The PDK used here is IHP SG13G2 with a modified .lib file: the timing, capacitance and power values were changed, while the .lef, .gds and wire RC files are unchanged. All results below are for the modified .lib, and differ from what the original PDK gives.

### config.mk
export PLATFORM = ihp-sg13g2
export DESIGN_NAME = fft_frame_ctrl
export DESIGN_NICKNAME = d
export VERILOG_FILES = /design/src/rtl/fft_frame_ctrl.sv
export SDC_FILE = /design/constraint.sdc
export NUM_CORES = 1
export LEC_CHECK = 0
export ABC_AREA = 1
export BUFFER_PORTS_ARGS = -buffer_cell sg13g2_buf_2
export CORE_ASPECT_RATIO = 2
export CORE_MARGIN = 30
export CORE_UTILIZATION = 50
export CTS_BUF_LIST = sg13g2_buf_16
export DETAILED_ROUTE_END_ITERATION = 6
export LIB_FILES = /design/modified/sg13g2_stdcell_typ_1p20V_25C.lib
export PLACE_DENSITY_LB_ADDON = 0.2
export SETUP_SLACK_MARGIN = 0.15
export SLEW_MARGIN = 20
export SYNTH_ARGS = -nofsm -noshare
export SYNTH_HDL_FRONTEND = slang
export SYNTH_SLANG_ARGS = --single-unit
### constraint.sdc
create_clock -name i_clk -period 2 [get_ports i_clk]
set_input_delay 0.3 -clock i_clk [delete_from_list [all_inputs] [get_ports i_clk]]
set_output_delay 0.3 -clock i_clk [all_outputs]
set_load 0.03 [all_outputs]
### src/rtl/fft_frame_ctrl.sv
// fft_frame_ctrl: frame sequencer around an in-place radix-2 FFT core.
//   Accepts a real sample stream, feeds it to the core (load/start), captures the N output
//   bins into a local buffer while the core emits them, and streams the bins out in natural
//   order. Loading of the next frame overlaps unloading of the current one.
// Ports:
//   i_clk, i_reset_n              clock, asynchronous active-low reset
//   i_s_valid/o_s_ready/i_s_data  sample input stream
//   o_m_valid/i_m_ready/o_m_data  bin output stream ({re,im}), with o_m_index and o_m_last
//   i_abort                       synchronous abort of the frame in progress
//   o_err                         sticky compute timeout flag
//   o_busy                        core sequencer is not idle in LOAD
//   o_fft_reset/load/start/rd     core controls and sample data
//   i_fft_wd, i_fft_done          core bin data and done strobe
// Configuration macro:
//   FFT_CTRL_PRESCALE_EN  when defined, samples are arithmetically shifted right by N_2 before
//                         loading to leave bit-growth headroom; otherwise passed unmodified.
module fft_frame_ctrl #(
  parameter int unsigned WIDTH   = 16,
  parameter int unsigned N_2     = 5,
  parameter int unsigned TIMEOUT = 1023
) (
  input  logic               i_clk,
  input  logic               i_reset_n,
  input  logic               i_s_valid,
  output logic               o_s_ready,
  input  logic [WIDTH-1:0]   i_s_data,
  output logic               o_m_valid,
  input  logic               i_m_ready,
  output logic [2*WIDTH-1:0] o_m_data,
  output logic [N_2-1:0]     o_m_index,
  output logic               o_m_last,
  input  logic               i_abort,
  output logic               o_err,
  output logic               o_busy,
  output logic               o_fft_reset,
  output logic               o_fft_load,
  output logic               o_fft_start,
  output logic [WIDTH-1:0]   o_fft_rd,
  input  logic [2*WIDTH-1:0] i_fft_wd,
  input  logic               i_fft_done
);

  localparam int unsigned      N       = 1 << N_2;
  localparam int unsigned      TW      = $clog2(TIMEOUT + 1);
  localparam logic [N_2-1:0]   LastIdx = '1;
  localparam logic [TW-1:0]    TmoLast = TW'(TIMEOUT - 1);

  typedef enum logic [2:0] {StClr, StLoad, StWait, StStart, StCompute, StCapture} core_state_e;
  typedef enum logic {StEmpty, StFull} out_state_e;

  core_state_e        r_core_state, w_core_nxt;
  out_state_e         r_out_state, w_out_nxt;
  logic [N_2-1:0]     r_cnt, w_cnt_nxt;
  logic [N_2-1:0]     r_cap, w_cap_nxt;
  logic [N_2-1:0]     r_idx, w_idx_nxt;
  logic [TW-1:0]      r_tmo, w_tmo_nxt;
  logic               r_err, w_err_nxt;
  logic               r_fft_load, w_load_nxt;
  logic [WIDTH-1:0]   r_fft_rd, w_rd_nxt;
  logic [2*WIDTH-1:0] r_buf [N];
  logic               w_buf_we;
  logic [N_2-1:0]     w_buf_idx;
  logic               w_accept;
  logic [WIDTH-1:0]   w_rd_in;

`ifdef FFT_CTRL_PRESCALE_EN
  assign w_rd_in = $signed(i_s_data) >>> N_2;
`else
  assign w_rd_in = i_s_data;
`endif

  // Abort blocks acceptance so a sample offered in the abort cycle is never taken and lost.
  assign o_s_ready = (r_core_state == StLoad) & ~i_abort;
  assign w_accept  = o_s_ready & i_s_valid;

  always_comb begin
    w_core_nxt = r_core_state;
    w_out_nxt  = r_out_state;
    w_cnt_nxt  = r_cnt;
    w_cap_nxt  = r_cap;
    w_idx_nxt  = r_idx;
    w_tmo_nxt  = r_tmo;
    w_err_nxt  = r_err;
    w_load_nxt = 1'b0;
    w_rd_nxt   = r_fft_rd;
    w_buf_we   = 1'b0;
    w_buf_idx  = r_cap;

    if (w_accept) begin
      w_load_nxt = 1'b1;
      w_rd_nxt   = w_rd_in;
    end

    unique case (r_core_state)
      StClr: w_core_nxt = StLoad;
      StLoad: begin
        if (w_accept) begin
          w_cnt_nxt = r_cnt + 1'b1;
          if (r_cnt == LastIdx) w_core_nxt = StWait;
        end
      end
      // The Nth load pulse goes out during this cycle; start only once the buffer is drained.
      StWait: if (r_out_state == StEmpty) w_core_nxt = StStart;
      StStart: begin
        w_tmo_nxt  = TW'(1);
        w_core_nxt = StCompute;
      end
      StCompute: begin
        if (i_fft_done) begin
          // First done cycle already carries bin 0.
          w_buf_we   = 1'b1;
          w_buf_idx  = '0;
          w_cap_nxt  = N_2'(1);
          w_core_nxt = StCapture;
        end else if (r_tmo == TmoLast) begin
          w_err_nxt  = 1'b1;
          w_core_nxt = StClr;
        end else begin
          w_tmo_nxt = r_tmo + 1'b1;
        end
      end
      StCapture: begin
        w_buf_we  = 1'b1;
        w_cap_nxt = r_cap + 1'b1;
        if (r_cap == LastIdx) begin
          w_out_nxt  = StFull;
          w_core_nxt = StClr;
        end
      end
      default: w_core_nxt = StClr;
    endcase

    if (r_out_state == StFull && i_m_ready) begin
      w_idx_nxt = r_idx + 1'b1;
      if (r_idx == LastIdx) w_out_nxt = StEmpty;
    end

    if (i_abort) begin
      w_core_nxt = StClr;
      w_out_nxt  = StEmpty;
      w_cnt_nxt  = '0;
      w_cap_nxt  = '0;
      w_idx_nxt  = '0;
      w_err_nxt  = r_err;
      w_load_nxt = 1'b0;
      w_buf_we   = 1'b0;
    end
  end

  always_ff @(posedge i_clk or negedge i_reset_n) begin
    if (!i_reset_n) begin
      r_core_state <= StClr;
      r_out_state  <= StEmpty;
      r_cnt        <= '0;
      r_cap        <= '0;
      r_idx        <= '0;
      r_tmo        <= '0;
      r_err        <= 1'b0;
      r_fft_load   <= 1'b0;
      r_fft_rd     <= '0;
    end else begin
      r_core_state <= w_core_nxt;
      r_out_state  <= w_out_nxt;
      r_cnt        <= w_cnt_nxt;
      r_cap        <= w_cap_nxt;
      r_idx        <= w_idx_nxt;
      r_tmo        <= w_tmo_nxt;
      r_err        <= w_err_nxt;
      r_fft_load   <= w_load_nxt;
      r_fft_rd     <= w_rd_nxt;
    end
  end

  // Bin buffer holds data only; its contents are meaningless until a capture completes.
  always_ff @(posedge i_clk) begin
    if (w_buf_we) r_buf[w_buf_idx] <= i_fft_wd;
  end

  assign o_m_valid   = (r_out_state == StFull);
  assign o_m_data    = o_m_valid ? r_buf[r_idx] : '0;
  assign o_m_index   = r_idx;
  assign o_m_last    = o_m_valid & (r_idx == LastIdx);
  assign o_err       = r_err;
  assign o_fft_reset = (r_core_state == StClr);
  assign o_fft_load  = r_fft_load;
  assign o_fft_start = (r_core_state == StStart);
  assign o_fft_rd    = r_fft_rd;
  // The one-cycle CLR counts as idle so busy reads 0 straight out of reset.
  assign o_busy      = !(((r_core_state == StLoad) || (r_core_state == StClr)) && (r_cnt == '0));

endmodule
### ihp-sg13g2_excerpts/config.mk
# Excerpt of ihp-sg13g2/config.mk
# The design's config.mk overrides what is set with ?=.
export DONT_USE_CELLS += \
sg13g2_lgcp_1 \
sg13g2_sighold \
sg13g2_slgcp_1 \
sg13g2_dfrbp_2
export IO_PLACER_V ?= Metal2
export IO_PLACER_H ?= Metal3
export MIN_ROUTING_LAYER    ?= Metal2
export MAX_ROUTING_LAYER    ?= Metal5
### ihp-sg13g2_excerpts/tech.lef
# Excerpt of ihp-sg13g2/lef/sg13g2_tech.lef
LAYER Metal1
  TYPE ROUTING ;
  DIRECTION HORIZONTAL ;
  PITCH 0.42 ;
  WIDTH 0.16 ;
END Metal1
LAYER Metal2
  TYPE ROUTING ;
  DIRECTION VERTICAL ;
  PITCH 0.48 ;
  WIDTH 0.20 ;
END Metal2
LAYER Metal3
  TYPE ROUTING ;
  DIRECTION HORIZONTAL ;
  PITCH 0.42 ;
  WIDTH 0.20 ;
END Metal3
LAYER Metal4
  TYPE ROUTING ;
  DIRECTION VERTICAL ;
  PITCH 0.48 ;
  WIDTH 0.20 ;
END Metal4
LAYER Metal5
  TYPE ROUTING ;
  DIRECTION HORIZONTAL ;
  PITCH 0.42 ;
  WIDTH 0.20 ;
END Metal5
# Excerpt of ihp-sg13g2/lef/sg13g2_stdcell.lef
SITE CoreSite
  CLASS CORE ;
  SIZE 0.48 BY 3.78 ;
END CoreSite
### ihp-sg13g2_excerpts/setRC.tcl
# Excerpt of ihp-sg13g2/setRC.tcl
# Resistance in kohm and capacitance in pF, per um of wire. Final timing uses extracted values instead.
set_layer_rc -layer Metal2 -resistance 2.53519E-03 -capacitance 1.69121E-04
set_layer_rc -layer Metal3 -resistance 1.54329E-03 -capacitance 1.82832E-04
set_layer_rc -layer Metal4 -resistance 6.31424E-04 -capacitance 1.66454E-04
set_layer_rc -layer Metal5 -resistance 6.84051E-04 -capacitance 8.57431E-05
set_wire_rc -signal -resistance 2.07259E-03 -capacitance 1.73072E-04
set_wire_rc -clock -resistance 2.48603E-03 -capacitance 1.44812E-04
### ihp-sg13g2_excerpts/modified/cells.lib
/* Modified .lib (not the original IHP SG13G2 values) */
/* Excerpt of the modified library that the flow read. It holds, for a selection of cell families,
   the type with the most total area after synthesis of the first run. Some cells of the worst setup
   path after layout of the first run are included. Delay tables are given for some arcs of that
   path, cut to the rows and columns near its slews and loads. The other tables are samples, cut to
   their first index points. Other cells, attributes and tables are omitted. */
/* /design/modified/sg13g2_stdcell_typ_1p20V_25C.lib (modified) */
library (sg13g2_stdcell_typ_1p20V_25C) {
  delay_model : table_lookup;
  capacitive_load_unit (1,pf);
  leakage_power_unit : "1pW";
  time_unit : "1ns";
  voltage_unit : "1V";
  nom_voltage : 1.2;
  power_lut_template (POWER_7x7ds1) {
    variable_1 : input_transition_time;
    variable_2 : total_output_net_capacitance;
  }
  lu_table_template (TIMING_DELAY_7x7ds1) {
    variable_1 : input_net_transition;
    variable_2 : total_output_net_capacitance;
  }
  power_lut_template (passive_POWER_7x1ds1) {
    variable_1 : input_transition_time;
  }
  cell (sg13g2_a21oi_1) {
    area : 9.072;
    cell_leakage_power : 140.807;
    pin (Y) {
      direction : "output";
      function : "!((A1*A2)+B1)";
      timing () {
        related_pin : "A2";
        timing_sense : negative_unate;
        timing_type : combinational;
        cell_fall (TIMING_DELAY_7x7ds1) {
          index_1 ("0.0186, 0.0966, 0.174");
          index_2 ("0.001, 0.0234");
          values ( \
            "0.0411028, 0.129948", \
            "0.0681737, 0.165048", \
            "0.0859685, 0.195448" \
          );
        }
      }
    }
    pin (A1) {
      direction : "input";
      capacitance : 0.00253169;
    }
    pin (A2) {
      direction : "input";
      capacitance : 0.00256157;
    }
    pin (B1) {
      direction : "input";
      capacitance : 0.00241776;
    }
  }
  cell (sg13g2_and2_1) {
    area : 9.072;
    cell_leakage_power : 196.782;
    pin (X) {
      direction : "output";
      function : "(A*B)";
      timing () {
        related_pin : "A";
        timing_sense : positive_unate;
        timing_type : combinational;
        cell_rise (TIMING_DELAY_7x7ds1) {
          index_1 ("0.0186, 0.0966");
          index_2 ("0.001, 0.0234");
          values ( \
            "0.0848608, 0.172905", \
            "0.126064, 0.215354" \
          );
        }
      }
    }
    pin (A) {
      direction : "input";
      capacitance : 0.00205947;
    }
    pin (B) {
      direction : "input";
      capacitance : 0.00205426;
    }
  }
  cell (sg13g2_buf_16) {
    area : 45.36;
    cell_leakage_power : 1593.2;
    pin (X) {
      direction : "output";
      function : "A";
    }
    pin (A) {
      direction : "input";
      capacitance : 0.0167089;
    }
  }
  cell (sg13g2_buf_2) {
    area : 9.072;
    pin (X) {
      direction : "output";
      function : "A";
      timing () {
        related_pin : "A";
        timing_sense : positive_unate;
        timing_type : combinational;
        cell_rise (TIMING_DELAY_7x7ds1) {
          index_1 ("0.0966, 0.174, 0.3294, 0.6408");
          index_2 ("0.001, 0.0468");
          values ( \
            "0.102859, 0.181195", \
            "0.129506, 0.209472", \
            "0.168071, 0.252689", \
            "0.221031, 0.316524" \
          );
        }
      }
    }
    pin (A) {
      direction : "input";
      capacitance : 0.00256687;
    }
  }
  cell (sg13g2_buf_8) {
    area : 23.5872;
    pin (X) {
      direction : "output";
      function : "A";
      timing () {
        related_pin : "A";
        timing_sense : positive_unate;
        timing_type : combinational;
        cell_fall (TIMING_DELAY_7x7ds1) {
          index_1 ("0.0186, 0.0966");
          index_2 ("0.001, 0.1872");
          values ( \
            "0.0693449, 0.141442", \
            "0.110218, 0.183646" \
          );
        }
      }
    }
    pin (A) {
      direction : "input";
      capacitance : 0.00839446;
    }
  }
  cell (sg13g2_dfrbpq_1) {
    area : 48.9888;
    cell_leakage_power : 1046.56;
    pin (Q) {
      direction : "output";
      function : "IQ";
    }
    pin (CLK) {
      direction : "input";
      capacitance : 0.00227114;
      internal_power () {
        rise_power (passive_POWER_7x1ds1) {
          index_1 ("0.0186, 0.0966, 0.174");
          values ( \
            "0.0171225, 0.0165238, 0.0165647" \
          );
        }
      }
    }
    pin (D) {
      direction : "input";
      capacitance : 0.00116409;
    }
    pin (RESET_B) {
      direction : "input";
      capacitance : 0.00417106;
    }
    ff (IQ,IQN) {
      clear : "RESET_B'";
      clocked_on : "CLK";
      next_state : "D";
    }
  }
  cell (sg13g2_dfrbpq_2) {
    area : 50.8032;
    pin (Q) {
      direction : "output";
      function : "IQ";
      timing () {
        related_pin : "CLK";
        timing_sense : non_unate;
        timing_type : rising_edge;
        cell_rise (TIMING_DELAY_7x7ds1) {
          index_1 ("0.0186, 0.0966");
          index_2 ("0.0468, 0.078, 0.1296");
          values ( \
            "0.23446, 0.277148, 0.347324", \
            "0.271249, 0.313905, 0.384173" \
          );
        }
      }
    }
    pin (CLK) {
      direction : "input";
      capacitance : 0.00227883;
    }
    pin (D) {
      direction : "input";
      capacitance : 0.00116709;
    }
    pin (RESET_B) {
      direction : "input";
      capacitance : 0.00420719;
    }
    ff (IQ,IQN) {
      clear : "RESET_B'";
      clocked_on : "CLK";
      next_state : "D";
    }
  }
  cell (sg13g2_inv_1) {
    area : 5.4432;
    cell_leakage_power : 126.636;
    pin (Y) {
      direction : "output";
      function : "!(A)";
      timing () {
        related_pin : "A";
        timing_sense : negative_unate;
        timing_type : combinational;
        cell_rise (TIMING_DELAY_7x7ds1) {
          index_1 ("0.0186, 0.0966, 0.174");
          index_2 ("0.001, 0.0234");
          values ( \
            "0.0261172, 0.107819", \
            "0.0505884, 0.161771", \
            "0.0628133, 0.204508" \
          );
        }
      }
    }
    pin (A) {
      direction : "input";
      capacitance : 0.0029248;
    }
  }
  cell (sg13g2_mux2_1) {
    area : 18.144;
    cell_leakage_power : 477.898;
    pin (X) {
      direction : "output";
      function : "(!S*A0)+(S*A1)";
      timing () {
        related_pin : "A0";
        timing_sense : positive_unate;
        timing_type : combinational;
        cell_rise (TIMING_DELAY_7x7ds1) {
          index_1 ("0.0186, 0.0966, 0.174");
          index_2 ("0.001, 0.0234, 0.039");
          values ( \
            "0.0824283, 0.156109, 0.202423", \
            "0.119481, 0.193509, 0.239924", \
            "0.144695, 0.219655, 0.266219" \
          );
        }
      }
    }
    pin (A0) {
      direction : "input";
      capacitance : 0.00278055;
    }
    pin (A1) {
      direction : "input";
      capacitance : 0.00288461;
    }
    pin (S) {
      direction : "input";
      capacitance : 0.00505031;
    }
  }
  cell (sg13g2_nand2_1) {
    area : 7.2576;
    cell_leakage_power : 163.304;
    pin (Y) {
      direction : "output";
      function : "!(A*B)";
      internal_power () {
        related_pin : "B";
        rise_power (POWER_7x7ds1) {
          index_1 ("0.0186, 0.0966, 0.174");
          index_2 ("0.001, 0.0234, 0.039");
          values ( \
            "0.0030115, 0.00323927, 0.00320117", \
            "0.00277598, 0.00302911, 0.00303713", \
            "0.00295559, 0.00293391, 0.0029912" \
          );
        }
      }
    }
    pin (A) {
      direction : "input";
      capacitance : 0.00222217;
    }
    pin (B) {
      direction : "input";
      capacitance : 0.00229315;
    }
  }
  cell (sg13g2_nand3_1) {
    area : 9.072;
    pin (Y) {
      direction : "output";
      function : "!(A*B*C)";
      timing () {
        related_pin : "A";
        timing_sense : negative_unate;
        timing_type : combinational;
        cell_rise (TIMING_DELAY_7x7ds1) {
          index_1 ("0.0186, 0.0966");
          index_2 ("0.001, 0.0234");
          values ( \
            "0.0309985, 0.108159", \
            "0.059646, 0.160165" \
          );
        }
      }
    }
    pin (A) {
      direction : "input";
      capacitance : 0.00221742;
    }
    pin (B) {
      direction : "input";
      capacitance : 0.00231731;
    }
    pin (C) {
      direction : "input";
      capacitance : 0.00229396;
    }
  }
  cell (sg13g2_nor2_1) {
    area : 7.2576;
    cell_leakage_power : 109.459;
    pin (Y) {
      direction : "output";
      function : "!(A+B)";
    }
    pin (A) {
      direction : "input";
      capacitance : 0.00261498;
    }
    pin (B) {
      direction : "input";
      capacitance : 0.00251039;
    }
  }
  cell (sg13g2_nor2_2) {
    area : 10.8864;
    pin (Y) {
      direction : "output";
      function : "!(A+B)";
      timing () {
        related_pin : "A";
        timing_sense : negative_unate;
        timing_type : combinational;
        cell_rise (TIMING_DELAY_7x7ds1) {
          index_1 ("0.0186, 0.0966, 0.174, 0.3294");
          index_2 ("0.001, 0.0234, 0.039, 0.0648");
          values ( \
            "0.0555464, 0.149746, 0.2137, 0.319", \
            "0.0884466, 0.193026, 0.258102, 0.363999", \
            "0.105172, 0.226629, 0.295501, 0.403505", \
            "0.124984, 0.279861, 0.359075, 0.476605" \
          );
        }
      }
      timing () {
        related_pin : "B";
        timing_sense : negative_unate;
        timing_type : combinational;
        cell_rise (TIMING_DELAY_7x7ds1) {
          index_1 ("0.0186, 0.0966, 0.174");
          index_2 ("0.001, 0.0234");
          values ( \
            "0.0437959, 0.140037", \
            "0.0727347, 0.187871", \
            "0.0876259, 0.227874" \
          );
        }
      }
    }
    pin (A) {
      direction : "input";
      capacitance : 0.00499086;
    }
    pin (B) {
      direction : "input";
      capacitance : 0.00481972;
    }
  }
  cell (sg13g2_o21ai_1) {
    area : 9.072;
    cell_leakage_power : 206.423;
    pin (Y) {
      direction : "output";
      function : "!((A1+A2)*B1)";
      timing () {
        related_pin : "A1";
        timing_sense : negative_unate;
        timing_type : combinational;
        cell_rise (TIMING_DELAY_7x7ds1) {
          index_1 ("0.0186, 0.0966, 0.174");
          index_2 ("0.001, 0.0234");
          values ( \
            "0.0588205, 0.196792", \
            "0.0839065, 0.225308", \
            "0.100218, 0.249713" \
          );
        }
      }
      internal_power () {
        related_pin : "B1";
        rise_power (POWER_7x7ds1) {
          index_1 ("0.0186, 0.0966, 0.174");
          index_2 ("0.001, 0.0234");
          values ( \
            "0.00177792, 0.00231708", \
            "0.00161691, 0.00206929", \
            "0.00177258, 0.00191743" \
          );
        }
      }
    }
    pin (A1) {
      direction : "input";
      capacitance : 0.00276467;
    }
    pin (A2) {
      direction : "input";
      capacitance : 0.00273929;
    }
    pin (B1) {
      direction : "input";
      capacitance : 0.0026319;
    }
  }
  cell (sg13g2_tiehi) {
    area : 7.2576;
    cell_leakage_power : 72.002;
    pin (L_HI) {
      direction : "output";
      function : "1";
    }
  }
}
# results with the modified .lib
# After elaboration in Yosys (flattened, before gate mapping)

Memories as Yosys holds them, arrays and structs flattened.
Cells that the tools add are included.

Memories: 1
Bits of input ports: 54
Register bits after elaboration: 47
Output and inout bits: 61
Memory bits (writable): 1024

Reductions and logical operators: 16
Mux-type cells: 34
Bitwise gates (word level): 5
$add $sub $neg: 4
Eq/ne operators: 17

Memories:

| memory | depth | bits a word | read ports | clocked after memory_dff | wr ports | line | text |
|---|---|---|---|---|---|---|---|
| r_buf  | 32    | 32          | 1          | 0                        | 1        | 60   | `logic [2*WIDTH-1:0] r_buf [N];` |

Operators with widths:

| cell                  | number |
|---|---|
| $mux 5                | 9 |
| $mux 32               | 1 |
| $mux 3                | 7 |
| $mux 10               | 2 |
| $pmux 10 s2           | 1 |
| $pmux 3 s6            | 1 |
| $add 5x1->5 const B   | 3 |
| $eq 5x5->1 const B    | 3 |
| $ne 3x3->1 const B    | 4 |
| $mux 1                | 11 |
| $add 10x1->10 const B | 1 |
| $eq 10x10->1 const B  | 1 |
| $pmux 5 s2            | 1 |
| $reduce_bool 2->1     | 4 |
| $eq 3x2->1 const B    | 2 |
| $eq 3x3->1 const B    | 2 |
| $logic_not 5->1       | 1 |
| $reduce_and 5->1      | 1 |
| $ne 2x2->1 const B    | 2 |
| $ne 4x4->1 const B    | 1 |
| $reduce_and 2->1      | 2 |
| $reduce_and 4->1      | 1 |
| $and 1x1->1           | 3 |
| $eq 3x1->1 const B    | 1 |
| other kinds (9)       | 11 |

# Longest topological paths before layout

Gate-level depths: netlist of the first run.

Depth after elaboration: 6
Depth in mapped cells: 13
Mapped depth without buffers: 10

# Worst setup path before layout of the first run

OpenSTA, ideal clock, no wires.

Path type: register -> output
Start: reg r_idx[0] (netlist: o_m_index[0])
End: out o_m_data[16]
Cell stages (with the launch flop): 12
Arrival: 1.424 ns
Slack: 0.276 ns
Required time: 1.700 ns
Path buffers: 4
Cells stage by stage: dfrbpq_1 buf_2 inv_1 buf_4 nor2_1 buf_2 buf_2 nand2_1 a21o_1 nand3_1 nand3_1 nor2_1

Cells in the longest elaborated chain, start to end: 2

RTL lines:

| what                   | line | text |
|---|---|---|
| from (decl)            | 55   | `logic [N_2-1:0] r_idx, w_idx_nxt;` |
| from (signal assigned) | 166  | `r_idx <= w_idx_nxt;` |
| $mem_v2 32x32          | --   |  |
| $mux 32                | 180  | `assign o_m_data = o_m_valid ? r_buf[r_idx] : '0;` |
| to (decl)              | 29   | `output logic [2*WIDTH-1:0] o_m_data,` |

Every way passes these cells.

# Worst setup path in the final report of the first run

Start: reg r_idx[0] (netlist: o_m_index[0])
End: out o_m_data[7]

The elaborated chain is that of the path after synthesis.

# Use of the excerpt's cells after synthesis of the first run

Cells by type:

| cell                          | number | total area (um^2) |
|---|---|---|
| dfrbpq_1                      | 1071   | 52467.0 |
| o21ai_1                       | 1472   | 13354.0 |
| nand2_1                       | 1022   | 7417.3 |
| a21oi_1                       | 481    | 4363.6 |
| buf_16                        | 73     | 3311.3 |
| buf_8                         | 124    | 2924.8 |
| inv_1                         | 388    | 2112.0 |
| buf_2                         | 151    | 1369.9 |
| nand3_1                       | 120    | 1088.6 |
| nor2_1                        | 121    | 878.2 |
| mux2_1                        | 43     | 780.2 |
| nor2_2                        | 3      | 32.7 |
| and2_1                        | 2      | 18.1 |
| tiehi                         | 1      | 7.3 |
| types not in the excerpt (18) | 819    | 8505.9 |
| total                         | 5891   | 98630.8 |

# Worst setup path after layout of the first run, arc by arc

Loads are pin plus wire capacitance. Wire resistance can move a delay away from a plain table lookup.

Path type: register -> output
Clock arrival at the launching flip-flop: 0.4606 ns

Arcs:

| cell     | timing arc | edges        | input wire delay (ns) | slew at the input (ns) | fanout | output load (pF) | arc delay (ns) |
|---|---|---|---|---|---|---|---|
| dfrbpq_2 | CLK to Q   | rise to rise | 0.0000                | 0.0262                 | 6      | 0.0635           | 0.2600 |
| nand2_2  | A to Y     | rise to fall | 0.0018                | 0.1328                 | 2      | 0.0146           | 0.1132 |
| buf_8    | A to X     | fall to fall | 0.0001                | 0.0859                 | 4      | 0.0321           | 0.1167 |
| nor2_2   | B to Y     | fall to rise | 0.0006                | 0.0318                 | 2      | 0.0151           | 0.1114 |
| buf_8    | A to X     | rise to rise | 0.0002                | 0.1113                 | 3      | 0.0402           | 0.1248 |
| buf_8    | A to X     | rise to rise | 0.0020                | 0.0397                 | 3      | 0.0298           | 0.0849 |
| a21oi_1  | A2 to Y    | rise to fall | 0.0008                | 0.0312                 | 1      | 0.0027           | 0.0522 |
| nand3_1  | A to Y     | fall to rise | 0.0000                | 0.0400                 | 1      | 0.0214           | 0.1148 |
| nand3_1  | B to Y     | rise to fall | 0.0006                | 0.1293                 | 1      | 0.0081           | 0.1625 |
| nor2_2   | A to Y     | fall to rise | 0.0001                | 0.1283                 | 1      | 0.0261           | 0.2177 |
| buf_2    | A to X     | rise to rise | 0.0012                | 0.1894                 | 1      | 0.0114           | 0.1516 |
| buf_8    | A to X     | rise to rise | 0.0002                | 0.0449                 | 1      | 0.0374           | 0.0908 |

Arrival: 2.0699 ns
Required time: 1.7000 ns
Slack: -0.3699 ns

# results with the modified .lib
==> summary.txt, run 1 <==
Outcome - complete, but fails checks
Violated checks - max-fanout violations, negative setup slack
Initial cell density of the core - 0.501
Die W - 374 um
Power, Total - 67.1 mW
Top post-synthesis cells by area - dfrbpq_1 53%, o21ai_1 14%, nand2_1 7.5%, a21oi_1 4.4%, nand2_2 4.2%
Clock Tree Buf Depth - 4
Crit path from - o_m_index[0]$_DFFE_PN0P_
Seq pwr share - 0.695
Worst EP required - 1.70 ns
Row cnt - 166
Arrival @ worst endpoint - 2.07 ns
Tapcell count - 0
Crit-path most repeated cell - buf_8
RSZ-0062 raised after global routing - yes
Min Tclk post-route - 2.37 ns
Die height - 688 um
Post-synth top area share - 0.532
Initial antenna violation count - 4
Most frequent cell after synthesis - o21ai_1
Area leader, netlist - dfrbpq_1
Yosys Warn Count - 1
Syn Inst Count - 5891
Global Route Usage Sum - 0.123
Core area - 0.197 mm2
Routed vias/inst - 6.14
DP Wirelength - 189000 um
Hold crit path type - in2reg
I/O pins - 115
R2R Setup Slk - 0.20 ns
Worst path slowest cell - dfrbpq_2
Sequential Area - 0.0525 mm2
Final setup fails - 33
Fmax - 422 MHz
RR Startpoint - r_core_state[1]$_DFFE_PN0P_
Yosys reg bits - 1071
H-tree depth - 5
Initial detailed-routing violation count - 3741
Reg2Reg Depth - 14
LEAKAGE - 7340 nW
Power Internal - 59.2 mW
Pre-CTS WS - -0.247 ns
RD Place Congestion - 0.497
Worst Slack Setup Final - -0.370 ns
Top post-synthesis cells by count - 1472 x o21ai_1, 1071 x dfrbpq_1, 1022 x nand2_1, 481 x a21oi_1, 388 x inv_1
PwrDens - 543 mW/mm2
Max incr delay on CP - 0.26 ns
Die ar. - 0.257 mm2
Remaining DRCs - 0
Tightest Pin Transition - 0.481 ns
Top FF cell, synth - dfrbpq_1
Final period utilization - 1.18
Number of global-route vias before repair - 45900
CP Max Fanout - 6
Final wirelength - 251000 um
Worst-path clk slew - 0.03 ns
Via Count - 48100
Buffers on Ports - 114
Final number of hold-violating endpoints - 0
Synth-to-layout area growth - 25.2%
Hold Worst Slack - 0.143 ns
MaxCap Viol Count - 0
R2R Path End - r_buf[29][20]$_DFFE_PP_
Layout cell share with drive strength beyond 1 - 0.191
GRT overflow - 0
Pin count of the biggest net entering global routing - 17
Setup TNS - -7.93 ns
Switching Fraction - 0.118
Slew headroom - 0.808
NumNets Final - 7878
Sequential area share after synthesis - 0.532
Worst path cell trace - nand2_2 -> buf_8 -> nor2_2 -> buf_8 -> buf_8 -> a21oi_1 -> nand3_1 -> nand3_1 -> nor2_2 -> buf_2 -> buf_8
Multi-input combinational cell area - 0.0352 mm2
Clk Latency, worst-skew pair - 0.48 ns
Critical Path Sink Type - output pin
Cell Area, Synth - 0.0986 mm2
CTS sink count - 1071
CTS tree - done
Distinct cell type count after synthesis - 32
Gate power share - 0.032
CP Launch Type - register
Clock power share - 0.273
Switching power - 7.88 mW
CTS Root Cell - buf_16
Remaining antenna violation count - 0
Clock Skews - 0.0310 ns
Crit path to - o_m_data[7]
Fill cells - 9779
Final Max Slew Viols - 0
Global-route wire length before repair - 358000 um
Drt pass-1 iters - 5
CTS buffer count - 183
Max-fanout violation count - 1
Peak supply drop - 0.0145 V
Drt wl/cell - 32.0 um
Avg Synthesized Cell Area - 16.7 um2
CP Class - reg2out
## per-layer routing
| metal | routed length, um | track usage | vias up |
|---|---|---|---|
| Metal4 | 20500 | 0.0119 | 21 |
| Metal1 | - | - | 23200 |
| Metal3 | 100000 | 0.180 | 2154 |
| Metal2 | 130000 | 0.312 | 22700 |
| Metal5 | 96 | 0 | - |
## kinds of logic after synthesis
kind of cell,count (synthesis),synth area share
buf+inv,944,0.119
other cells,1,0.0000736
simple gates,1815,0.154
compound gates,2017,0.187
flops,1071,0.532
mux,43,0.00791
## power by group through the flow
stage,combinational [mW],sequential [mW],clock [mW]
6_report,2.14,46.6,18.3
5_1_grt,2.35,46.6,19.1
4_1_cts,2.03,46.6,18.3
3_5_place_dp,1.96,47.0,0
3_3_place_gp,1.91,47.0,0
2_1_floorplan,1.32,47.0,0
## stage by stage
stage / std cells / util / cell area, um2
after global placement: 7474 / 0.549 / 108000
after global routing: 7830 / 0.628 / 123000
after floorplan: 6914 / - / 106000
after detailed placement: 7478 / 0.549 / 108000
after CTS: 7764 / 0.612 / 120000
final: 7830 / 0.628 / 123000
## area by class of cell
class	count	area share
antenna	1	0.0000441
clock buffer	189	0.0695
clock inverter	1	0.0000441
inverter	397	0.0181
multi-input combinational	3875	0.285
sequential	1071	0.425
tie	1024	0.0602
timing repair buffer	1272	0.142
## cells in the final DEF, fill, tap and decap left out, types with 48 or more instances in the layout
master,n
o21ai_1,1472
dfrbpq_1,1064
tiehi,1024
nand2_1,964
buf_1,516
nand2_2,435
a21oi_1,405
inv_1,377
buf_2,281
buf_16,261
buf_8,224
buf_4,142
nand3_1,120
nand2b_1,110
nor2_1,99
a21oi_2,76
a22oi_1,48
## state kept, by name, summed over array words and instances (netlist names), 3 cells and up
| register | flops |
|---|---|
| o_fft_rd | 16 |
| o_m_index | 5 |
| r_tmo | 10 |
| r_cnt | 5 |
| r_core_state | 3 |
| r_cap | 5 |
| r_buf | 1024 |
## worst max-delay path, delay by kind of cell (launching register included)
kind / cells / cell delay [ns]
compound gates: 1 / 0.05
buf+inv: 5 / 0.56
simple gates: 5 / 0.71
flops: 1 / 0.26
## how the worst min path moves through the flow
stage | slack, ns | end | cells after the start | start
2_1_floorplan | 0.24 | r_tmo[5]$_DFFE_PN0P_ | 2 | r_tmo[5]$_DFFE_PN0P_
3_3_place_gp | 0.26 | r_tmo[5]$_DFFE_PN0P_ | 2 | r_tmo[5]$_DFFE_PN0P_
3_5_place_dp | 0.26 | r_tmo[5]$_DFFE_PN0P_ | 2 | r_tmo[5]$_DFFE_PN0P_
4_1_cts | 0.03 | r_cnt[0]$_DFFE_PN0P_ | 3 | i_s_valid
5_1_grt | 0.02 | r_cnt[0]$_DFFE_PN0P_ | 3 | i_s_valid
6_report | 0.14 | r_cnt[0]$_DFFE_PN0P_ | 3 | i_s_valid
## what timing repair did
| action | in CTS | in global routing |
|---|---|---|
| resized for setup | 354 | 327 |
| setup endpoints to repair | 412 | 612 |
| hold endpoints to repair | 39 | 0 |
| hold buffers | 37 | 0 |
| setup buffers | 59 | 65 |
| pin swaps | 76 | 127 |
Note: power is estimated with default switching activity, not from simulation.
==> inputs of run 2 (changes only) <==
==> constraint.sdc (replaced) <==
create_clock -name i_clk -period 2.95 [get_ports i_clk]
set_input_delay 0.4425 -clock i_clk [delete_from_list [all_inputs] [get_ports i_clk]]
set_output_delay 0.4425 -clock i_clk [all_outputs]
set_load 0.03 [all_outputs]
# results with the modified .lib
==> run 2 against run 1 <==
  * Via count is 3.1% lower
  * Sequential power is 32% lower
  * Routed wire length is 4.3% lower
  * The run ends with max-fanout violations unresolved
  * Combinational power is 36% lower
  * Sequential cell count stayed put
  * Critical path type unchanged
  * Register-to-register slack better by 0.33 ns
==> summary.txt, run 2 (synthesis results as in run 1) <==
Number of global-route vias before repair - 43800 (-4.6%)
CP Max Fanout - 8 (+2)
CTS sink count - 1071 (unchanged)
Remaining DRCs - 0 (unchanged)
Power Internal - 40.1 mW (-32%)
Routed vias/inst - 6.18 (+0.76%)
RR Startpoint - r_core_state[0]$_DFFE_PN0P_
Clock Tree Buf Depth - 4 (unchanged)
H-tree depth - 5 (unchanged)
Pre-CTS WS - 0.0177 ns (+0.264 ns)
NumNets Final - 7578 (-3.8%)
Global Route Usage Sum - 0.119 (-0.00410)
Metal2 Routed Length - 123000 um (-5.3%)
Core area - 0.197 mm2 (unchanged)
Final Max Slew Viols - 0 (unchanged)
I/O pins - 115 (unchanged)
Most frequent cells in the layout - 1472 x o21ai_1, 1068 x dfrbpq_1, 1024 x tiehi, 1016 x nand2_1, 585 x buf_1
MaxCap Viol Count - 0 (unchanged)
Fmax - 377 MHz
Worst Slack Setup Final - 0.301 ns (+0.671 ns)
Core Util, Final - 0.580 (-0.0475)
RD Place Congestion - 0.497 (+0.16%)
Tapcell count - 0 (unchanged)
Die W - 374 um (unchanged)
DP Wirelength - 182000 um (-3.5%)
CTS buffer count - 183 (unchanged)
Via Count - 46600 (-3.1%)
R2R Setup Slk - 0.53 ns (+0.33 ns)
Final period utilization - 0.898
Most common library cell in the layout ignoring fill and taps - o21ai_1
Clock Skews - 0.0196 ns (-0.0114 ns)
Reg2Reg Depth - 9 (-5)
Crit path to - o_m_data[7]
CP Launch Type - register
Violated checks - max-fanout violations
Outcome - complete, but fails checks
RSZ-0062 raised after global routing - yes
LEAKAGE - 7740 nW (+5.3%)
Tightest Pin Transition - 0.540 ns (+0.0591 ns)
# diodes - 0 (-1)
Metal3 wire length - 97800 um (-2.6%)
Layout cell share with drive strength beyond 1 - 0.135 (-0.0557)
Buffers on Ports - 114 (unchanged)
Peak supply drop - 0.0198 V (+37%)
Gate power share - 0.030 (-0.002)
Synth-to-layout area growth - 15.7%
CP Class - reg2out
Final setup fails - 0 (-100%)
Hold crit path type - in2reg
R2R Path End - r_buf[13][19]$_DFFE_PP_
Clk Latency, worst-skew pair - 0.48 ns (about the same)
Final wirelength - 240000 um (-4.3%)
Seq pwr share - 0.696 (about the same)
Max-fanout violation count - 1 (unchanged)
GRT overflow - 0 (unchanged)
Worst-path clk slew - 0.03 ns (about the same)
Initial antenna violation count - 5 (+1)
Row cnt - 166 (unchanged)
Setup TNS - 0 ns (+7.93 ns)
Switching power - 5.31 mW (-33%)
Arrival @ worst endpoint - 2.21 ns (+0.14 ns)
Clock power share - 0.274 (about the same)
Final number of hold-violating endpoints - 0 (unchanged)
Drt pass-1 iters - 5 (unchanged)
Max FFs per register - 1024 (unchanged)
PwrDens - 398 mW/mm2 (-27%)
Min Tclk post-route - 2.65 ns
CTS tree - done
Initial cell density of the core - 0.501 (unchanged)
Pin count of the biggest net entering global routing - 17 (unchanged)
Remaining antenna violation count - 0 (unchanged)
Switching Fraction - 0.117 (-0.000439)
Global-route wire length before repair - 346000 um (-3.4%)
Metal4 WL post-DR - 19200 um (-6.6%)
Most flop-heavy register - r_buf
Hold Worst Slack - 0.144 ns (+0.00139 ns)
Drt wl/cell - 31.9 um (-0.44%)
Crit path from - o_m_index[1]$_DFFE_PN0P_
CTS Root Cell - buf_16
Worst EP required - 2.51 ns (+0.81 ns)
Die ar. - 0.257 mm2 (unchanged)
Initial detailed-routing violation count - 3379 (-9.7%)
Slew headroom - 0.785 (-0.0236)
Critical Path Sink Type - output pin
Fill cells - 10500 (+7.9%)
Die height - 688 um (unchanged)
-- run 2: cell types whose count changed in the layout (fill, tap and decap cells not counted), moves of 36 or more --
cell and change:
buf_16 -72, buf_4 -74, nand2_1 +52, a21oi_2 -66
buf_1 +69, nand2_2 -52, a21oi_1 +66, dlygate4sd3_1 -36
buf_8 -178
-- run 2: area by class of cell --
type | instances | area, um2 | share of cell area
multi-input combinational | 3875 | 34600 | 0.303
clock buffer | 189 | 8570 | 0.0751
inverter | 397 | 2220 | 0.0195
sequential | 1071 | 52500 | 0.460
tie | 1024 | 7430 | 0.0651
clock inverter | 1 | 5.44 | 0.0000477
timing repair buffer | 972 | 8800 | 0.0771
-- run 2: power by group through the flow --
stage               logic (mW)  registers (mW)  clock network [mW]
floorplan                0.895            31.9                   0
global placement          1.28            31.8                   0
detailed placement        1.30            31.9                   0
CTS                       1.31            31.6                12.4
global route              1.50            31.6                13.0
finish                    1.36            31.6                12.4
-- run 2: repair_timing --
item	in CTS	in global routing
hold buffers	0	1
setup endpoints to repair	33	32
endpoints found under the hold margin	0	1
resized for setup	92	154
pin swaps	3	12
setup buffers	4	10
-- run 2: worst min path at each step --
stage,start,endpoint,slack [ns],cells after the start
6_report,i_fft_wd[23],r_buf[31][23]$_DFFE_PP_,0.14,3
2_1_floorplan,r_tmo[5]$_DFFE_PN0P_,r_tmo[5]$_DFFE_PN0P_,0.24,2
3_3_place_gp,r_tmo[5]$_DFFE_PN0P_,r_tmo[5]$_DFFE_PN0P_,0.26,2
3_5_place_dp,r_buf[13][27]$_DFFE_PP_,r_buf[13][27]$_DFFE_PP_,0.27,2
5_1_grt,i_fft_wd[23],r_buf[31][23]$_DFFE_PP_,0.006,3
4_1_cts,i_fft_wd[21],r_buf[31][21]$_DFFE_PP_,0.003,3
-- run 2: through the flow --
| step | cell area [um2] | instances | power [mW] |
|---|---|---|---|
| floorplan | 106000 | 6914 | 32.8 |
| global placement | 104000 | 7324 | 33.1 |
| detailed placement | 104000 | 7324 | 33.2 |
| CTS | 113000 | 7518 | 45.3 |
| global route | 114000 | 7529 | 46.1 |
| finish | 114000 | 7529 | 45.4 |
-- run 2: critical path, stage by stage, from the launching register on --
cell and delay [ns]:
dfrbpq_2 0.25, buf_8 0.13, nand2_2 0.10, nor2_1 0.11, buf_4 0.22, buf_2 0.17
a21oi_1 0.07, nand3_1 0.06, nand3_1 0.12, nor2_2 0.33, buf_8 0.18
-- run 2: layer usage --
layer | GRT usage | vias up | part of all wire
Metal4 | 0.00870 | 22 | 0.080
Metal5 | 0 | - | 0.00077
Metal2 | 0.303 | 22000 | 0.51
Metal1 | - | 22600 | -
Metal3 | 0.175 | 1997 | 0.41
==> inputs of run 3 (changes only) <==
--- a/config.mk
+++ b/config.mk
@@ -7,13 +7,16 @@
 export LEC_CHECK = 0
 export ABC_AREA = 1
 export BUFFER_PORTS_ARGS = -buffer_cell sg13g2_buf_2
+export CELL_PAD_IN_SITES_DETAIL_PLACEMENT = 1
+export CELL_PAD_IN_SITES_GLOBAL_PLACEMENT = 1
 export CORE_ASPECT_RATIO = 2
 export CORE_MARGIN = 30
 export CORE_UTILIZATION = 50
 export CTS_BUF_LIST = sg13g2_buf_16
 export DETAILED_ROUTE_END_ITERATION = 6
+export HOLD_SLACK_MARGIN = 0.02
 export LIB_FILES = /design/modified/sg13g2_stdcell_typ_1p20V_25C.lib
-export PLACE_DENSITY_LB_ADDON = 0.2
+export PLACE_DENSITY = 0.87
 export SETUP_SLACK_MARGIN = 0.15
 export SLEW_MARGIN = 20
 export SYNTH_ARGS = -nofsm -noshare
# results with the modified .lib
==> run 3 against run 2 <==
  * The flow still finishes with violations (max-fanout violations)
  * Clock-buffer cell count did not move
  * Global-route usage rose by 1.6 points
  * Setup slack got worse by 0.090 ns
  * Non-clock buffer count rose by 54
  * Routed wire length rose by 21%
  * Utilization rose by 0.30 points
  * Via count rose by 8.7%
  * Critical endpoint is now o_m_data[8]
  * Largest cell class unchanged
  * Highest routed layer unchanged
==> summary.txt, run 3 (synthesis results as in run 1) <==
Outcome - complete, but fails checks
Violated checks - max-fanout violations
Drt wl/cell - 38.3 um (+20%)
Worst Slack Setup Final - 0.211 ns (-0.0896 ns)
Peak supply drop - 0.0130 V (-34%)
Most flop-heavy register - r_buf
Fmax - 365 MHz (-3.3%)
Arrival @ worst endpoint - 2.30 ns (+0.09 ns)
Fill cells - 13100 (+24%)
Drt pass-1 iters - 7 (+2)
Min Tclk post-route - 2.74 ns (+0.0896 ns)
Final setup fails - 0 (unchanged)
Hold crit path type - in2reg
Layout cell share with drive strength beyond 1 - 0.137 (+0.00141)
Clock Skews - 0.0231 ns (+0.00348 ns)
Max incr delay on CP - 0.28 ns (-0.05 ns)
DP Wirelength - 192000 um (+5.1%)
Switching Fraction - 0.124 (+0.00729)
Clock power share - 0.278 (+0.004)
I/O pins - 115 (unchanged)
CTS buffer count - 183 (unchanged)
Initial cell density of the core - 0.501 (unchanged)
Routed vias/inst - 6.67 (+7.9%)
Clock Tree Buf Depth - 4 (unchanged)
Multi-input combinational cell area - 0.0346 mm2 (about the same)
Die ar. - 0.257 mm2 (unchanged)
Tapcell count - 0 (unchanged)
Sequential Area - 0.0525 mm2 (unchanged)
Seq pwr share - 0.690 (-0.006)
Clk Latency, worst-skew pair - 0.48 ns (about the same)
Remaining DRCs - 0 (unchanged)
Most frequent cells in the layout - 1472 x o21ai_1, 1068 x dfrbpq_1, 1024 x tiehi, 1006 x nand2_1, 627 x buf_1
Gate power share - 0.032 (+0.002)
Final number of hold-violating endpoints - 0 (unchanged)
Final period utilization - 0.928 (+0.0304)
NumNets Final - 7632 (+0.71%)
Most common library cell in the layout ignoring fill and taps - o21ai_1
CTS sink count - 1071 (unchanged)
Pre-CTS WS - 0.0683 ns (+0.0506 ns)
CTS Root Cell - buf_16
Worst path slowest cell - dfrbpq_2
H-tree depth - 5 (unchanged)
Pin count of the biggest net entering global routing - 17 (unchanged)
Max-fanout violation count - 1 (unchanged)
RD Place Congestion - 0.488 (-1.9%)
Number of global-route vias before repair - 47600 (+8.7%)
CTS tree - done
Tightest Pin Transition - 0.677 ns (+0.137 ns)
Remaining antenna violation count - 0 (unchanged)
Max FFs per register - 1024 (unchanged)
Worst path cell trace - buf_2 -> nand2_2 -> buf_1 -> buf_1 -> buf_4 -> a21oi_2 -> a21oi_1 -> nand3_1 -> nand3_1 -> nor2_2 -> buf_8
PwrDens - 399 mW/mm2 (+0.32%)
Worst path bufs/invs - 5 (+1)
Global Route Usage Sum - 0.134 (+0.0160)
GRT overflow - 0 (unchanged)
Global-route wire length before repair - 393000 um (+13%)
RSZ-0062 raised after global routing - yes
Power Internal - 40.1 mW (about the same)
Worst EP required - 2.51 ns (about the same)
Final wirelength - 290000 um (+21%)
CP Max Fanout - 8 (unchanged)
Setup TNS - 0 ns (unchanged)
CP Class - reg2out
Buffers on Ports - 114 (unchanged)
Row cnt - 166 (unchanged)
MaxCap Viol Count - 0 (unchanged)
Top delay family on crit path - simple AND/OR/NAND/NOR gates
Core Util, Final - 0.583 (+0.00302)
Switching power - 5.69 mW (+7.1%)
Die W - 374 um (unchanged)
Via Count - 50600 (+8.7%)
Slew headroom - 0.730 (-0.0546)
CP Launch Type - register
Die height - 688 um (unchanged)
Initial detailed-routing violation count - 4438 (+31%)
Core area - 0.197 mm2 (unchanged)
Critical Path Sink Type - output pin
Synth-to-layout area growth - 16.3%
Worst-path clk slew - 0.03 ns (about the same)
LEAKAGE - 6680 nW (-14%)
# diodes - 0 (unchanged)
Final Max Slew Viols - 0 (unchanged)
Initial antenna violation count - 2 (-3)
[run 3: final cells by class]
cell class              instances  area share
clock buffers                 189      0.0747
clock inverters                 1   0.0000475
inverters                     397      0.0195
multi-input cells            3875       0.302
flip-flops and latches       1071       0.457
tie cells                    1024      0.0648
repair buffers               1026      0.0816
[run 3: per-layer routing]
metal | GRT usage | share of wire | wire length, um | up-vias
Metal1 | - | - | - | 22700
Metal2 | 0.349 | 0.51 | 148000 | 24600
Metal3 | 0.185 | 0.37 | 108000 | 3220
Metal4 | 0.0212 | 0.12 | 33500 | 76
Metal5 | 0 | 0.0023 | 656 | -
[run 3: timing repair]
| action | in CTS | in global routing |
|---|---|---|
| resized for setup | 109 | 204 |
| pin swaps | 6 | 20 |
| setup buffers | 12 | 23 |
| hold endpoints to repair | 0 | 7 |
| hold buffers | 0 | 7 |
| setup endpoints to repair | 33 | 33 |
[run 3: final timing paths]
check | from | endpoint | slack, ns | depth (start not counted)
worst max register to register | r_core_state[0]$_DFFE_PN0P_ | r_buf[17][3]$_DFFE_PP_ | 0.57 | 9
worst min register to register | r_buf[27][11]$_DFFE_PP_ | r_buf[27][11]$_DFFE_PP_ | 0.28 | 2
min in group asynchronous | i_reset_n | o_fft_rd[14]$_DFFE_PN0P_ | 0.20 | 1
max in group asynchronous | i_reset_n | r_core_state[0]$_DFFE_PN0P_ | 2.20 | 3
worst max-delay path | o_m_index[1]$_DFFE_PN0P_ | o_m_data[8] | 0.21 | 11
worst min-delay path | i_fft_wd[29] | r_buf[31][29]$_DFFE_PP_ | 0.15 | 3
[run 3: stage by stage]
stage	instance area, um2	instances	power, mW	hold slack, ns
3_3_place_gp	104000	7351	33.1	0.255
2_1_floorplan	106000	6914	32.8	0.245
3_5_place_dp	104000	7351	33.2	0.269
4_1_cts	113000	7553	45.4	0.0293
5_1_grt	115000	7583	46.3	0.00341
6_report	115000	7583	45.8	0.147
[run 3: worst reg2reg max path, stage delays in order (launching register included)]
cell and delay (ns):
dfrbpq_1 0.25, inv_4 0.06, nor2_1 0.10, nand2_1 0.24, nor3_1 0.21, buf_1 0.34
nand2_2 0.39, buf_4 0.25, buf_2 0.18, o21ai_1 0.19
[run 3: power by group through the flow]
stage,sequential [mW],clock (mW),combinational (mW)
after global placement,31.8,0,1.29
after floorplan,31.9,0,0.895
after global routing,31.6,13.1,1.59
after detailed placement,31.9,0,1.32
after CTS,31.6,12.5,1.35
final,31.6,12.7,1.45
